File: config.mk
export PLATFORM = ihp-sg13g2
export DESIGN_NAME = z_mul_arbiter_flat
export DESIGN_NICKNAME = d
export VERILOG_FILES = /design/src/rtl/z_mul_arbiter_if.sv /design/src/rtl/z_mul_arbiter.sv /design/src/flat_wrapper.sv
export SDC_FILE = /design/constraint.sdc
export NUM_CORES = 1
export LEC_CHECK = 0
export BUFFER_PORTS_ARGS = -buffer_cell sg13g2_buf_4
export CORE_MARGIN = 18
export CORE_UTILIZATION = 53
export DETAILED_ROUTE_END_ITERATION = 12
export PLACE_DENSITY = 0.87
export SLEW_MARGIN = 40
export SYNTH_ARGS = -nofsm -noshare
export SYNTH_HDL_FRONTEND = slang
export SYNTH_SLANG_ARGS = --single-unit
export TNS_END_PERCENT = 10
File: constraint.sdc
create_clock -name z_clk -period 12.9 [get_ports z_clk]
set_input_delay 1.29 -clock z_clk [delete_from_list [all_inputs] [get_ports z_clk]]
set_output_delay 1.29 -clock z_clk [all_outputs]
set_load 0.02 [all_outputs]
File: src/rtl/z_mul_arbiter_if.sv
// rtl/z_mul_arbiter_if.sv - Request/response and multiplier signal bundle for z_mul_arbiter
// The master side is the environment (clients plus the shared multiplier); the slave side is the arbiter.
interface z_mul_arbiter_if #(
    parameter int DATA_WIDTH = 32,
    parameter int NUM_REQ    = 4
);
    logic [NUM_REQ-1:0]              req_valid;
    logic [NUM_REQ-1:0]              req_ready;
    logic [NUM_REQ*DATA_WIDTH-1:0]   req_oper1;
    logic [NUM_REQ*DATA_WIDTH-1:0]   req_oper2;
    logic [NUM_REQ-1:0]              rsp_valid;
    logic [NUM_REQ-1:0]              rsp_ready;
    logic [NUM_REQ*2*DATA_WIDTH-1:0] rsp_product;
    logic [DATA_WIDTH-1:0]           mul_oper1;
    logic [DATA_WIDTH-1:0]           mul_oper2;
    logic [2*DATA_WIDTH-1:0]         mul_product;
    logic                            busy;

    modport master (
        output req_valid, req_oper1, req_oper2, rsp_ready, mul_product,
        input  req_ready, rsp_valid, rsp_product, mul_oper1, mul_oper2, busy
    );

    modport slave (
        input  req_valid, req_oper1, req_oper2, rsp_ready, mul_product,
        output req_ready, rsp_valid, rsp_product, mul_oper1, mul_oper2, busy
    );
endinterface

File: src/rtl/z_mul_arbiter.sv
// rtl/z_mul_arbiter.sv - Round-robin sharing of one fixed-latency multiplier among NUM_REQ requesters
// A tag shift register tracks which requester owns the product emerging from the multiplier.
module z_mul_arbiter #(
    parameter int DATA_WIDTH  = 32,
    parameter int NUM_REQ     = 4,
    parameter int MUL_LATENCY = 1
) (
    input  logic           z_clk,
    input  logic           z_rst,
    z_mul_arbiter_if.slave bus
);
    localparam int IDX_W     = (NUM_REQ > 1) ? $clog2(NUM_REQ) : 1;
    localparam int TAG_DEPTH = MUL_LATENCY + 1;
    localparam int PW        = 2 * DATA_WIDTH;

    logic [IDX_W-1:0]      ptr;
    logic [NUM_REQ-1:0]    inflight;
    logic [NUM_REQ-1:0]    rsp_valid_q;
    logic [PW-1:0]         rsp_prod_q [NUM_REQ];
    logic [TAG_DEPTH-1:0]  tag_valid;
    logic [IDX_W-1:0]      tag_id [TAG_DEPTH];
    logic [DATA_WIDTH-1:0] oper1_q;
    logic [DATA_WIDTH-1:0] oper2_q;

    logic [NUM_REQ-1:0]    pending;
    logic [NUM_REQ-1:0]    elig;
    logic                  grant_found;
    logic [IDX_W-1:0]      grant_idx;
    logic [NUM_REQ-1:0]    grant_oh;
    logic [NUM_REQ-1:0]    cap_oh;
    logic [NUM_REQ-1:0]    ack_oh;

    function automatic logic [IDX_W-1:0] wrap_idx(input logic [IDX_W-1:0] base, input int off);
        int s;
        s = int'(base) + off;
        if (s >= NUM_REQ) s = s - NUM_REQ;
        return IDX_W'(s);
    endfunction

    assign pending = inflight | rsp_valid_q;
    assign elig    = bus.req_valid & ~pending;

    // Scan from the farthest offset down so the eligible index nearest ptr is written last.
    always_comb begin
        grant_found = 1'b0;
        grant_idx   = '0;
        for (int o = NUM_REQ - 1; o >= 0; o--) begin
            if (elig[wrap_idx(ptr, o)]) begin
                grant_found = 1'b1;
                grant_idx   = wrap_idx(ptr, o);
            end
        end
    end

    assign grant_oh = (grant_found && !z_rst) ? (NUM_REQ'(1) << grant_idx) : '0;
    assign cap_oh   = tag_valid[TAG_DEPTH-1] ? (NUM_REQ'(1) << tag_id[TAG_DEPTH-1]) : '0;
    assign ack_oh   = rsp_valid_q & bus.rsp_ready;

    always_ff @(posedge z_clk or posedge z_rst) begin
        if (z_rst) begin
            ptr         <= '0;
            inflight    <= '0;
            rsp_valid_q <= '0;
            tag_valid   <= '0;
            oper1_q     <= '0;
            oper2_q     <= '0;
            for (int i = 0; i < NUM_REQ; i++) rsp_prod_q[i] <= '0;
            for (int s = 0; s < TAG_DEPTH; s++) tag_id[s] <= '0;
        end else begin
            if (grant_found) begin
                oper1_q <= bus.req_oper1[grant_idx*DATA_WIDTH +: DATA_WIDTH];
                oper2_q <= bus.req_oper2[grant_idx*DATA_WIDTH +: DATA_WIDTH];
                ptr     <= (grant_idx == IDX_W'(NUM_REQ - 1)) ? '0 : grant_idx + 1'b1;
            end
            tag_valid[0] <= grant_found;
            tag_id[0]    <= grant_idx;
            for (int s = 1; s < TAG_DEPTH; s++) begin
                tag_valid[s] <= tag_valid[s-1];
                tag_id[s]    <= tag_id[s-1];
            end
            inflight    <= (inflight | grant_oh) & ~cap_oh;
            rsp_valid_q <= (rsp_valid_q & ~ack_oh) | cap_oh;
            for (int i = 0; i < NUM_REQ; i++) begin
                if (cap_oh[i]) rsp_prod_q[i] <= bus.mul_product;
            end
        end
    end

    genvar gi;
    generate
        for (gi = 0; gi < NUM_REQ; gi++) begin : g_rsp
            assign bus.rsp_product[gi*PW +: PW] = rsp_prod_q[gi];
        end
    endgenerate

    assign bus.req_ready = grant_oh;
    assign bus.rsp_valid = rsp_valid_q;
    assign bus.mul_oper1 = oper1_q;
    assign bus.mul_oper2 = oper2_q;
    assign bus.busy      = |pending;
endmodule
File: src/flat_wrapper.sv
// flat-port wrapper written by rule: the top's interface ports become plain ports
module z_mul_arbiter_flat 
#(
    parameter int DATA_WIDTH  = 32,
    parameter int NUM_REQ     = 4,
    parameter int MUL_LATENCY = 1
)
  (z_clk, z_rst, bus_req_valid, bus_req_oper1, bus_req_oper2, bus_rsp_ready, bus_mul_product, bus_req_ready, bus_rsp_valid, bus_rsp_product, bus_mul_oper1, bus_mul_oper2, bus_busy);
  z_mul_arbiter_if #(.DATA_WIDTH(DATA_WIDTH), .NUM_REQ(NUM_REQ)) bus_i ();
  input  logic z_clk;
  input  logic z_rst;
  input wire logic [$bits(bus_i.req_valid)-1:0] bus_req_valid;
  input wire logic [$bits(bus_i.req_oper1)-1:0] bus_req_oper1;
  input wire logic [$bits(bus_i.req_oper2)-1:0] bus_req_oper2;
  input wire logic [$bits(bus_i.rsp_ready)-1:0] bus_rsp_ready;
  input wire logic [$bits(bus_i.mul_product)-1:0] bus_mul_product;
  output wire logic [$bits(bus_i.req_ready)-1:0] bus_req_ready;
  output wire logic [$bits(bus_i.rsp_valid)-1:0] bus_rsp_valid;
  output wire logic [$bits(bus_i.rsp_product)-1:0] bus_rsp_product;
  output wire logic [$bits(bus_i.mul_oper1)-1:0] bus_mul_oper1;
  output wire logic [$bits(bus_i.mul_oper2)-1:0] bus_mul_oper2;
  output wire logic [$bits(bus_i.busy)-1:0] bus_busy;
  assign bus_i.req_valid = bus_req_valid;
  assign bus_i.req_oper1 = bus_req_oper1;
  assign bus_i.req_oper2 = bus_req_oper2;
  assign bus_i.rsp_ready = bus_rsp_ready;
  assign bus_i.mul_product = bus_mul_product;
  assign bus_req_ready = bus_i.req_ready;
  assign bus_rsp_valid = bus_i.rsp_valid;
  assign bus_rsp_product = bus_i.rsp_product;
  assign bus_mul_oper1 = bus_i.mul_oper1;
  assign bus_mul_oper2 = bus_i.mul_oper2;
  assign bus_busy = bus_i.busy;
  z_mul_arbiter #(.DATA_WIDTH(DATA_WIDTH), .NUM_REQ(NUM_REQ), .MUL_LATENCY(MUL_LATENCY)) u_core (.z_clk(z_clk), .z_rst(z_rst), .bus(bus_i));
endmodule
After elaboration in Yosys (flattened, before gate mapping)
Index checks and enable logic that the tools add are counted.

Register bits after elaboration: 336. Input port bits: 330. Logic and storage cells: 69.

Add/subtract/negate cells: 8. $lt $le $gt $ge: 8. Equal/unequal tests: 1. Shifts and indexed selects: 4. Mux-type cells: 23. Bitwise gates (word level): 10. Reductions and logical operators: 3.

Operators with widths (count): 128-bit by 8-bit variable part select with 32-bit output (2); 2-bit two-way mux (9); 4-bit AND (4); 2-bit by 3-bit less-than comparator with 1-bit output (second input constant) (4); 4-bit NOT (3); 4-bit bitwise OR (3); 3-bit >= comparator (second input constant) (3); 1-bit binary-select mux with 2-bit select (4); 1-bit two-way mux (8); 4-bit two-way mux (2); 1-bit by 2-bit left shift with 4-bit output (first input constant) (2); 2-bit by 1-bit subtractor with 2-bit output (second input constant) (4); 2-bit by 2-bit adder with 3-bit output (second input constant) (2); 4-bit OR reduction (1); 2-bit by 1-bit adder with 3-bit output (second input constant) (1); 2-bit by 3-bit >= comparator with 1-bit output (second input constant) (1); 2-bit by 1-bit adder with 2-bit output (second input constant) (1); 2-bit equality test (second input constant) (1); 1-bit logical AND (1); 1-bit logical NOT (1).

Depth between registers and ports, before layout
Gate-level depths: netlist of run 1.

Depth after elaboration: 13. Mapped depth: 11. Gate-level depth less buffers: 7.

Worst setup path after synthesis of run 1
No wires, ideal clock.

Kind: input to output. Start point: input z_rst. End point: output bus_req_ready[0]. Data arrival time: 6.840 ns. Required time: 11.610 ns. Path slack: 4.770 ns. Cell stages on the path: 3. Cell sequence: inv_1 nand2_1 a21oi_1.

Cells in the longest elaborated chain, start to end: 3.

RTL lines: from (decl) (line flat_wrapper.sv:11) `input logic z_rst;`; 1-bit logical NOT (line z_mul_arbiter.sv:55) `assign grant_oh = (grant_found && !z_rst) ? (NUM_REQ'(1) << grant_idx) : '0;`; 1-bit logical AND (line z_mul_arbiter.sv:55); 4-bit two-way mux (line z_mul_arbiter.sv:55); to (decl) (line flat_wrapper.sv:17) `output wire logic [$bits(bus_i.req_ready)-1:0] bus_req_ready;`.

Every way passes these cells.

Worst setup path after layout of run 1
Start point: input bus_req_valid[0]. End point: output bus_req_ready[1].

Cells in the longest elaborated chain, start to end: 9. Elaborated cells between the ends (all ways): 20. Those cells by class: shift (1); mux (17); bitwise (1); reduce/logical (1).

RTL lines: from (decl) (line flat_wrapper.sv:12) `input wire logic [$bits(bus_i.req_valid)-1:0] bus_req_valid;`; 4-bit AND (*) (line z_mul_arbiter.sv:41) `assign elig = bus.req_valid & ~pending;`; 1-bit binary-select mux with 2-bit select (line z_mul_arbiter.sv:48) `if (elig[wrap_idx(ptr, o)]) begin`; 1-bit two-way mux (not written as such) (line z_mul_arbiter.sv:48); 2-bit two-way mux / 1-bit two-way mux (equally long branches) (4 in a row) (line z_mul_arbiter.sv:48); 1-bit by 2-bit left shift with 4-bit output / 1-bit logical AND (equally long branches) (line z_mul_arbiter.sv:55); 4-bit two-way mux (*) (line z_mul_arbiter.sv:55).

Mark *: on every way between the ends. The rest lies on a longest branch, timed or not. The select of a mux whose other input is x is not followed.

==> results of run 1 <==
-- final cells by class --
cell class	count	area, sq um
Multi-Input combinational cell	756	9570
Fill cell	1802	12100
Sequential cell	336	16500
Clock buffer	57	2390
Inverter	47	261
Timing Repair Buffer	832	10800
-- state kept, by name (all words and copies together) (netlist names) --
signal	flops
u_core.inflight	4
u_core.bus.rsp_product	256
u_core.bus.mul_oper2	32
u_core.bus.mul_oper1	32
u_core.tag_id	4
u_core.ptr	2
u_core.bus.rsp_valid	4
u_core.tag_valid	2
-- stage by stage --
stage                     power [W]  cells
after floorplan             0.00359   1245
after global placement      0.00445   1971
after detailed placement    0.00452   1971
after CTS                   0.00546   2028
after global routing        0.00567   2028
final                       0.00550   2028
-- synth_stat cells, types with 5 or more instances --
master	instances
sg13g2_mux2_1	256
sg13g2_nand2b_1	30
sg13g2_dfrbpq_1	336
sg13g2_buf_1	42
sg13g2_buf_2	39
sg13g2_and4_1	5
sg13g2_nand2_1	14
sg13g2_buf_4	10
sg13g2_buf_16	6
sg13g2_inv_1	46
sg13g2_nand3_1	36
sg13g2_o21ai_1	130
sg13g2_a221oi_1	38
sg13g2_or3_1	5
sg13g2_buf_8	9
sg13g2_and2_1	101
sg13g2_a22oi_1	71
sg13g2_a21oi_1	36
sg13g2_nor2_1	11
sg13g2_or4_1	5
-- critical path: stages --
cell            delay (ps)
sg13g2_buf_4            70
sg13g2_and2_2          100
sg13g2_a22oi_1         220
sg13g2_nand2_1         130
sg13g2_nor3_1          180
sg13g2_buf_4           170
-- layer usage --
metal   share of wire (%)  vias up
Metal2                 48     6702
Metal5               0.21        -
Metal4                4.0       14
Metal3                 48      553
Metal1                  -     6301
-- worst min path at each step --
stage / endpoint / slack (ps) / cells after the start
after floorplan: u_core.tag_id[0]$_DFF_PP0_ / 180 / 0
after global placement: u_core.tag_valid[1]$_DFF_PP0_ / 180 / 0
after detailed placement: u_core.tag_id[1]$_DFF_PP0_ / 190 / 0
after CTS: u_core.tag_id[1]$_DFF_PP0_ / 190 / 0
after global routing: u_core.tag_id[1]$_DFF_PP0_ / 200 / 0
final: u_core.tag_id[1]$_DFF_PP0_ / 190 / 0
-- power breakdown --
part,switching [W],internal (W)
sequential,0.000241,0.00216
combinational,0.00113,0.00106
clock,0.000314,0.000589
-- kinds of logic after synthesis --
| logic type | after synthesis | synth area share [%] |
|---|---|---|
| AOI/OAI and AO/OA | 276 | 10.3 |
| buffers and inverters | 153 | 5.62 |
| muxes | 256 | 16.8 |
| DFF | 336 | 59.7 |
| and+or+nand+nor | 224 | 7.56 |
==> reports/qor.txt, run 1 <==
Maximum VDD drop: 3.51 mV
CTS tree: built
Via total after detailed routing: 13600
Area share of the leading cell type in the synthesized netlist: 59.7%
R2R Path End: u_core.bus.mul_oper1[15]$_DFFE_PP0P_
Leading area contributor after synthesis: sg13g2_dfrbpq_1
R2r setup slk: 10540 ps
Antenna diode count: 0
Dominant cells by area after synthesis: sg13g2_dfrbpq_1 (60%), sg13g2_mux2_1 (17%), sg13g2_o21ai_1 (4.3%), sg13g2_and2_1 (3.3%), sg13g2_a22oi_1 (2.8%)
Number of distinct library cell variants in the gate-level netlist after synthesis: 30
Critical path launch point: bus_req_valid[0]
Number of hold buffers added after CTS: 0
CP Capture Type: primary output
Metal3 Track Usage GR: 26.8%
Wire length of the first global-routing pass: 124 mm
Max Root-Sink Buffers: 3
Average routed wire per standard cell: 43.3 microns
Resize count post-CTS: 0
DR vias/cell: 6.69
Total of max-cap violations: 0
Commonest non-fill, non-tap cell in the layout: sg13g2_buf_4
Number of clock buffers inserted by TritonCTS: 51
Detail Route Antenna Nets: 0
Synthesized net count: 1575
Ratio of final minimum period to clock period: 26.7%
Util after Layout: 76.5%
Max Fclk: 290 MHz
Routed Metal4 length: 3.54 mm
Final hold viol count: 0
Total Nets Final: 2354
Sequential area share after synthesis: 59.7%
Most common flop cell mapped by yosys: sg13g2_dfrbpq_1
Metal4 GRT Util: 0.966%
Startpoint of the lowest-slack register-to-register path: u_core.bus.rsp_valid[0]$_DFF_PP0_
Time the worst path needs with I/O delays and setup: 3450 ps
Critical Setup Path Class: in -> out
Area of the die: 69800 sq um
Proportion of layout cells with a drive suffix above 1: 35.7%
Crit path max fanout: 7
Maximum clock skew at final layout: 10.2 ps
Run status: finished clean
Growth of design area from synthesis to finish: 43.2%
Die Ht: 264 microns
GRT Max-Usage Layer: Metal2
Row cnt: 60
Core area: 51600 sq um
Worst hold-check path type: reg -> reg
Number of antenna violations at the first check in global routing: 0
Well tap count: 0
Clk Latency, worst-skew pair: 320 ps
Cell area reported after detailed placement: 37100 sq um
Number of buffers inserted by post-CTS setup repair: 0
Number of failing setup endpoints in the final timing report: 0
Post-Synthesis Cells: 1245
Worst path arrival time: 2160 ps
Worst Tran Pin Value: 567 ps
Clock tree sinks: 336
Total power density per cell area: 139 nW/um^2
Worst slack on hold paths: 195 ps
Rel. slew slack: 77.4%
Pin count of the biggest net entering global routing: 9
Root buffer cell: sg13g2_buf_8
Dpl hpwl: 68.7 mm
Post-Route Setup TNS: 0 ps
I/O pin total: 659
Pins Over Slew Limit: 0
Data required time at the worst endpoint: 11610 ps
Finished Cell Area: 39500 sq um
RSZ-0062 raised after global routing: false
Startpoint of the most critical hold path: u_core.tag_id[3]$_DFF_PP0_
Final Worst Setup Slack: 9450 ps
Cell depth of the worst flop-to-flop path: 11
Vias in the first global route: 14100
Synth warnings: 1
Most used cells in the layout excluding fill and tap cells: sg13g2_buf_4 (658), sg13g2_dfrbpq_1 (336), sg13g2_mux2_1 (256), sg13g2_buf_1 (174), sg13g2_o21ai_1 (130)
Number of detailed-route iterations in the first pass: 4
Number of max-fanout violations in the final report: 0
Number of DRC markers in iteration 0: 1032
Die width: 264 microns
Detail Route Metal3 WL: 41.9 mm
Count of input and output buffers: 658
Worst-case setup slack after placement: 9420 ps
Worst setup path end: bus_req_ready[1]
Synthesized area per cell: 22.2 sq um
Global Route Usage Sum: 16.0%
Number of levels in the clock H-tree: 3
Clock edge transition at the registers on the reported setup and hold paths: 30 ps
Final weighted congestion in routability-driven placement: 0.688
Cell area after synthesis: 27600 sq um
Gr ovfl total: 0
Sum of routed wire segments on Metal2: 42.3 mm
Number of remaining DRC errors: 0
Final wirelength: 87.9 mm
Critical path startpoint category: primary input
Starting Density: 53.5%
Seq cells post-synth: 336
Leakage: 1200 nW
Metal2 global-route usage: 37.1%
(Power assumes the default switching activity.)
==> run 2: changes to the inputs <==
--- a/config.mk
+++ b/config.mk
@@ -7,9 +7,9 @@
 export LEC_CHECK = 0
 export BUFFER_PORTS_ARGS = -buffer_cell sg13g2_buf_4
 export CORE_MARGIN = 18
-export CORE_UTILIZATION = 53
+export CORE_UTILIZATION = 50
 export DETAILED_ROUTE_END_ITERATION = 12
-export PLACE_DENSITY = 0.87
+export PLACE_DENSITY = 0.82
 export SLEW_MARGIN = 40
 export SYNTH_ARGS = -nofsm -noshare
 export SYNTH_HDL_FRONTEND = slang
==> constraint.sdc (replaced) <==
create_clock -name z_clk -period 3.5 [get_ports z_clk]
set_input_delay 0.35 -clock z_clk [delete_from_list [all_inputs] [get_ports z_clk]]
set_output_delay 0.35 -clock z_clk [all_outputs]
set_load 0.02 [all_outputs]
==> reports/qor.txt, run 2 (synthesized netlist as in run 1, its figures left out) <==
Resize count post-CTS: 0 (unchanged)
Number of clock buffers inserted by TritonCTS: 51 (unchanged)
Via total after detailed routing: 13100 (-3.4%)
Family with the most delay on the worst path: buffers and inverters
Number of max-fanout violations in the final report: 0 (unchanged)
Portion of total power attributed to sequential cells: 43.8% (+0.2 points)
Final wirelength: 85.5 mm (-2.7%)
Dpl hpwl: 71.0 mm (+3.3%)
Crit path max fanout: 8 (+1)
Die width: 271 microns (+2.6%)
Row cnt: 61 (+1.7%)
CTS tree: built
Total Nets Final: 2354 (unchanged)
Number of detailed-route iterations in the first pass: 5 (+1)
Total power density per cell area: 506 nW/um^2 (+260%)
RSZ-0062 raised after global routing: false
Global Route Usage Sum: 14.7% (-1.3 points)
Commonest non-fill, non-tap cell in the layout: sg13g2_buf_4
Number of flip-flops under the largest register name: 256 (unchanged)
Filler cell count in the final layout: 2114 (+17%)
Pin count of the biggest net entering global routing: 9 (unchanged)
Leakage: 1330 nW (+10%)
Post-Route Setup TNS: 0 ps (unchanged)
Library cell appearing most often on the critical path: sg13g2_buf_1
Worst Tran Pin Value: 562 ps (-4.42 ps)
Die Ht: 271 microns (+2.6%)
Maximum VDD drop: 6.59 mV (+88%)
Most used cells in the layout excluding fill and tap cells: sg13g2_buf_4 (658), sg13g2_dfrbpq_1 (336), sg13g2_mux2_1 (256), sg13g2_buf_1 (173), sg13g2_o21ai_1 (130)
Number of failing setup endpoints in the final timing report: 0 (unchanged)
Well tap count: 0 (unchanged)
Ratio of final minimum period to clock period: 64.7%
Routed Metal4 length: 3.16 mm (-11%)
Detail Route Metal3 WL: 40.9 mm (-2.4%)
Clock edge transition at the registers on the reported setup and hold paths: 30 ps (about the same)
Run status: finished clean
Clk Latency, worst-skew pair: 320 ps (about the same)
Number of hold buffers added after CTS: 0 (unchanged)
Max Root-Sink Buffers: 3 (unchanged)
Cell area reported after detailed placement: 37100 sq um (about the same)
Part of the total power dissipated in combinational logic: 39.7% (-0.2 points)
Worst hold-check path type: in -> reg
Critical Setup Path Class: reg -> reg
CP Capture Type: flip-flop
Critical-path top delay cell: sg13g2_nand3_1
Number of buffers inserted by post-CTS setup repair: 0 (unchanged)
Clock power share: 16.5% (about the same)
Vias in the first global route: 13700 (-3.1%)
Net Switching: 0.00596 W (+250%)
Internal: 0.0140 W (+270%)
Detail Route Antenna Nets: 0 (unchanged)
Worst path arrival time: 2450 ps (+290 ps)
Data required time at the worst endpoint: 3690 ps (-7920 ps)
Switching share of total power: 29.8% (-0.91 points)
Critical Path Max Stage Delay: 440 ps (+220 ps)
Gr ovfl total: 0 (unchanged)
Area of the die: 73400 sq um (+5.2%)
Root buffer cell: sg13g2_buf_8
Final weighted congestion in routability-driven placement: 0.710 (+3.2%)
Core area: 54000 sq um (+4.7%)
Max Fclk: 442 MHz
Maximum clock skew at final layout: 11.4 ps (+1.25 ps)
Total of max-cap violations: 0 (unchanged)
Sum of routed wire segments on Metal2: 41.4 mm (-2.1%)
Final hold viol count: 0 (unchanged)
Growth of design area from synthesis to finish: 43.2% (about the same)
DR vias/cell: 6.47 (-3.4%)
Pins Over Slew Limit: 0 (unchanged)
Worst Path Buf+Inv: 4 (+2)
Proportion of layout cells with a drive suffix above 1: 35.8% (+0.099 points)
Count of input and output buffers: 658 (unchanged)
Number of remaining DRC errors: 0 (unchanged)
Rel. slew slack: 77.6% (+0.18 points)
List of cells traversed by the critical path: nor2_1 > buf_1 > and2_1 > o21ai_1 > nand3_1 > buf_1 > buf_1 > buf_1 > a22oi_1 > o21ai_1
Number of levels in the clock H-tree: 3 (unchanged)
Clock tree sinks: 336 (unchanged)
Wire length of the first global-routing pass: 120 mm (-3.3%)
Critical path startpoint category: flip-flop
Average routed wire per standard cell: 42.2 microns (-2.7%)
Number of DRC markers in iteration 0: 789 (-24%)
Starting Density: 51.1% (-2.4 points)
I/O pin total: 659 (unchanged)
Number of antenna violations at the first check in global routing: 0 (unchanged)
Antenna diode count: 0 (unchanged)
Time the worst path needs with I/O delays and setup: 2260 ps
Finished Cell Area: 39500 sq um (about the same)
[run 2: cell types whose count changed in the layout (fill, tap and decap cells not counted)]
cell	change
sg13g2_inv_1	-1
sg13g2_inv_4	+1
sg13g2_buf_1	-1
sg13g2_buf_2	+1
[run 2: power by group through the flow]
stage / clock [W] / sequential (W) / combinational, W
finish: 0.00330 / 0.00875 / 0.00794
floorplan: 0 / 0.00956 / 0.00354
detailed placement: 0 / 0.00874 / 0.00786
global route: 0.00343 / 0.00889 / 0.00840
CTS: 0.00329 / 0.00874 / 0.00792
global placement: 0 / 0.00870 / 0.00772
[run 2: per-stage QoR]
step / setup WS (ps) / hold WS, ps / std cells / total power, W / utilization [%]
final: 1240 / 181 / 2028 / 0.0200 / 73.1
after floorplan: 1160 / 184 / 1245 / 0.0131 / -
after CTS: 1260 / 166 / 2028 / 0.0200 / 73.1
after global placement: 1310 / 184 / 1971 / 0.0164 / 68.7
after detailed placement: 1180 / 185 / 1971 / 0.0166 / 68.7
after global routing: 1070 / 155 / 2028 / 0.0207 / 73.1
[run 2: path summary, 6_finish.rpt]
| check | from | endpoint | slack [ps] | depth (start not counted) |
|---|---|---|---|---|
| max | u_core.bus.rsp_valid[0]$_DFF_PP0_ | u_core.bus.mul_oper1[24]$_DFFE_PP0P_ | 1240 | 10 |
| min | bus_rsp_ready[3] | u_core.bus.rsp_valid[3]$_DFF_PP0_ | 180 | 2 |
| max reg2reg | u_core.bus.rsp_valid[0]$_DFF_PP0_ | u_core.bus.mul_oper1[24]$_DFFE_PP0P_ | 1240 | 10 |
| min reg2reg | u_core.tag_id[3]$_DFF_PP0_ | u_core.tag_id[1]$_DFF_PP0_ | 190 | 0 |
| max in group asynchronous | z_rst | u_core.bus.rsp_product[86]$_DFFE_PP0P_ | 2020 | 7 |
| min in group asynchronous | z_rst | u_core.inflight[3]$_DFF_PP0_ | 260 | 2 |
[run 2: routing by layer]
layer   GRT usage [%]  part of all wire [%]
Metal5         0.0471                  0.11
Metal4          0.463                   3.7
Metal3           24.9                    48
Metal2           34.2                    48
[run 2: layout make-up]
cell class	count	area (sq um)	area share, %
Multi-Input combinational cell	756	9570	24.2
Clock buffer	57	2390	6.05
Inverter	47	267	0.675
Timing Repair Buffer	832	10800	27.4
Sequential cell	336	16500	41.7
==> run 3: changes to the inputs <==
==> constraint.sdc (replaced) <==
create_clock -name z_clk -period 2.1 [get_ports z_clk]
set_input_delay 0.21 -clock z_clk [delete_from_list [all_inputs] [get_ports z_clk]]
set_output_delay 0.21 -clock z_clk [all_outputs]
set_load 0.02 [all_outputs]
==> reports/qor.txt, run 3 (synthesized netlist as in run 1, its figures left out) <==
Run status: finished clean
Growth of design area from synthesis to finish: 44.7%
Number of max-fanout violations in the final report: 0 (unchanged)
Part of the total power dissipated in combinational logic: 40.1% (+0.4 points)
Number of flip-flops under the largest register name: 256 (unchanged)
Die Ht: 271 microns (unchanged)
Detail Route Antenna Nets: 0 (unchanged)
Starting Density: 51.1% (unchanged)
Number of buffers inserted by post-CTS setup repair: 0 (unchanged)
Core area: 54000 sq um (unchanged)
Footprint of the multi-input gates: 9580 sq um (about the same)
Post-Route Setup TNS: 0 ps (unchanged)
Clk Latency, worst-skew pair: 320 ps (about the same)
Critical-path top delay cell: sg13g2_a22oi_1
Rel. slew slack: 78.6% (+1.0 points)
Number of detailed-route iterations in the first pass: 5 (unchanged)
Total Nets Final: 2384 (+1.3%)
Portion of total power attributed to sequential cells: 43.5% (-0.3 points)
Root buffer cell: sg13g2_buf_8
Highest routed layer: Metal5
Final weighted congestion in routability-driven placement: 0.689 (-2.9%)
Wire length of the first global-routing pass: 121 mm (+0.34%)
Worst hold-check path type: in -> reg
Leakage: 1310 nW (-1.3%)
Maximum VDD drop: 14.2 mV (+120%)
RSZ-0062 raised after global routing: false
Startpoint of the most critical hold path: bus_rsp_ready[3]
Critical Setup Path Class: reg -> out
Routed Metal4 length: 2.73 mm (-13%)
Sum of routed wire segments on Metal2: 41.8 mm (+0.97%)
Proportion of layout cells with a drive suffix above 1: 37.1% (+1.3 points)
Final wirelength: 85.6 mm (+0.11%)
Max Root-Sink Buffers: 3 (unchanged)
Worst-case setup slack after placement: 244 ps (-936 ps)
Via total after detailed routing: 13200 (+0.73%)
Cell depth of the worst flop-to-flop path: 9 (-1)
Total power density per cell area: 841 nW/um^2 (+66%)
Area of the die: 73400 sq um (unchanged)
Number of remaining DRC errors: 0 (unchanged)
Number of levels in the clock H-tree: 3 (unchanged)
Util after Layout: 73.9% (+0.75 points)
I/O pin total: 659 (unchanged)
Worst Path Buf+Inv: 2 (-2)
R2r setup slk: 180 ps (-1060 ps)
Pin count of the biggest net entering global routing: 9 (unchanged)
Number of hold buffers added after CTS: 0 (unchanged)
Clock edge transition at the registers on the reported setup and hold paths: 30 ps (about the same)
Dpl hpwl: 71.0 mm (about the same)
Final Total Pwr: 0.0336 W (+68%)
Worst Tran Pin Value: 537 ps (-25.6 ps)
Seq. cell area: 16500 sq um (unchanged)
Post-route insts no fill: 2058 (+1.5%)
Ratio of final minimum period to clock period: 91.7%
Vias in the first global route: 13800 (+0.89%)
Number of failing setup endpoints in the final timing report: 0 (unchanged)
Clock power share: 16.4% (about the same)
List of cells traversed by the critical path: buf_1 > and2_1 > a22oi_1 > nand2_1 > nor3_1 > buf_4
Switching share of total power: 29.9% (+0.034 points)
Clock tree sinks: 336 (unchanged)
Data required time at the worst endpoint: 1890 ps (-1800 ps)
Number of cells in the design after placement: 2001 (+1.5%)
Row cnt: 61 (unchanged)
Internal: 0.0236 W (+68%)
Hold-critical path endpoint: u_core.bus.rsp_valid[3]$_DFF_PP0_
Commonest non-fill, non-tap cell in the layout: sg13g2_buf_4
Well tap count: 0 (unchanged)
Net Switching: 0.0100 W (+68%)
Startpoint of the lowest-slack register-to-register path: u_core.bus.rsp_valid[0]$_DFF_PP0_
Crit path max fanout: 8 (unchanged)
Worst path arrival time: 1720 ps (-730 ps)
Critical path startpoint category: flip-flop
Die width: 271 microns (unchanged)
Detail Route Metal3 WL: 41.1 mm (+0.46%)
Pins Over Slew Limit: 0 (unchanged)
Final Worst Setup Slack: 174 ps (-1060 ps)
R2R Path End: u_core.bus.mul_oper1[11]$_DFFE_PP0P_
Average routed wire per standard cell: 41.6 microns (-1.3%)
Total of max-cap violations: 0 (unchanged)
DR vias/cell: 6.42 (-0.74%)
Filler cell count in the final layout: 2083 (-1.5%)
Number of clock buffers inserted by TritonCTS: 51 (unchanged)
Number of antenna violations at the first check in global routing: 0 (unchanged)
Max Fclk: 519 MHz
Global Route Usage Sum: 14.7% (+0.042 points)
Gr ovfl total: 0 (unchanged)
Maximum clock skew at final layout: 6.94 ps (-4.49 ps)
Antenna diode count: 0 (unchanged)
Number of DRC markers in iteration 0: 813 (+3.0%)
Count of input and output buffers: 658 (unchanged)
Critical Path Max Stage Delay: 340 ps (-100 ps)
Resize count post-CTS: 0 (unchanged)
Most used cells in the layout excluding fill and tap cells: sg13g2_buf_4 (666), sg13g2_dfrbpq_1 (336), sg13g2_mux2_1 (256), sg13g2_buf_1 (167), sg13g2_o21ai_1 (130)
CTS tree: built
Time the worst path needs with I/O delays and setup: 1930 ps
Family with the most delay on the worst path: simple AND/OR/NAND/NOR gates
Depth of the worst hold-timing path: 2 (unchanged)
Final hold viol count: 0 (unchanged)
CP Capture Type: primary output
run 3: cell types whose count changed in the layout (fill, tap and decap cells not counted), sizes merged:
| cell | change |
|---|---|
| buf | +30 |
run 3: worst reg2reg max path: cells and delay by family, from the launching register on:
| kind | cells | stage delay (ps) |
|---|---|---|
| simple gates | 3 | 580 |
| flops | 1 | 210 |
| buf+inv | 3 | 570 |
| compound gates | 3 | 440 |
run 3: worst max path at each step:
stage / endpoint / depth (start not counted) / slack [ps] / startpoint
floorplan: u_core.inflight[0]$_DFF_PP0_ / 5 / 10 / z_rst
global placement: u_core.bus.mul_oper1[4]$_DFFE_PP0P_ / 9 / 390 / u_core.bus.rsp_valid[0]$_DFF_PP0_
detailed placement: u_core.bus.mul_oper1[27]$_DFFE_PP0P_ / 9 / 240 / u_core.bus.rsp_valid[0]$_DFF_PP0_
CTS: bus_req_ready[2] / 8 / 40 / u_core.bus.rsp_valid[0]$_DFF_PP0_
global route: bus_req_ready[2] / 8 / 20 / u_core.bus.rsp_valid[0]$_DFF_PP0_
finish: bus_req_ready[1] / 6 / 170 / u_core.ptr[1]$_DFFE_PP0P_
run 3: routing by layer:
| layer | vias up | track usage, % |
|---|---|---|
| Metal1 | 6344 | - |
| Metal3 | 428 | 25.0 |
| Metal4 | 7 | 0.404 |
| Metal5 | - | 0 |
| Metal2 | 6429 | 34.5 |
run 3: final cells by class:
| class | count | area share, % |
|---|---|---|
| Multi-Input combinational cell | 756 | 24.0 |
| Sequential cell | 336 | 41.2 |
| Clock buffer | 57 | 5.99 |
| Inverter | 47 | 0.668 |
| Timing Repair Buffer | 862 | 28.1 |
run 3: metrics by stage:
| step | area [sq um] | hold WS [ps] |
|---|---|---|
| 6_report | 39900 | 47.8 |
| 5_1_grt | 39900 | 38.9 |
| 4_1_cts | 39900 | 38.5 |
| 3_5_place_dp | 37500 | 184 |
| 3_3_place_gp | 37500 | 184 |
| 2_1_floorplan | 27600 | 184 |
run 3: power by group through the flow:
stage | Sequential, W | Combinational [W] | Clock, W
2_1_floorplan | 0.0159 | 0.00590 | 0
3_3_place_gp | 0.0145 | 0.0131 | 0
3_5_place_dp | 0.0146 | 0.0133 | 0
4_1_cts | 0.0146 | 0.0134 | 0.00551
5_1_grt | 0.0148 | 0.0142 | 0.00573
6_report | 0.0146 | 0.0135 | 0.00552
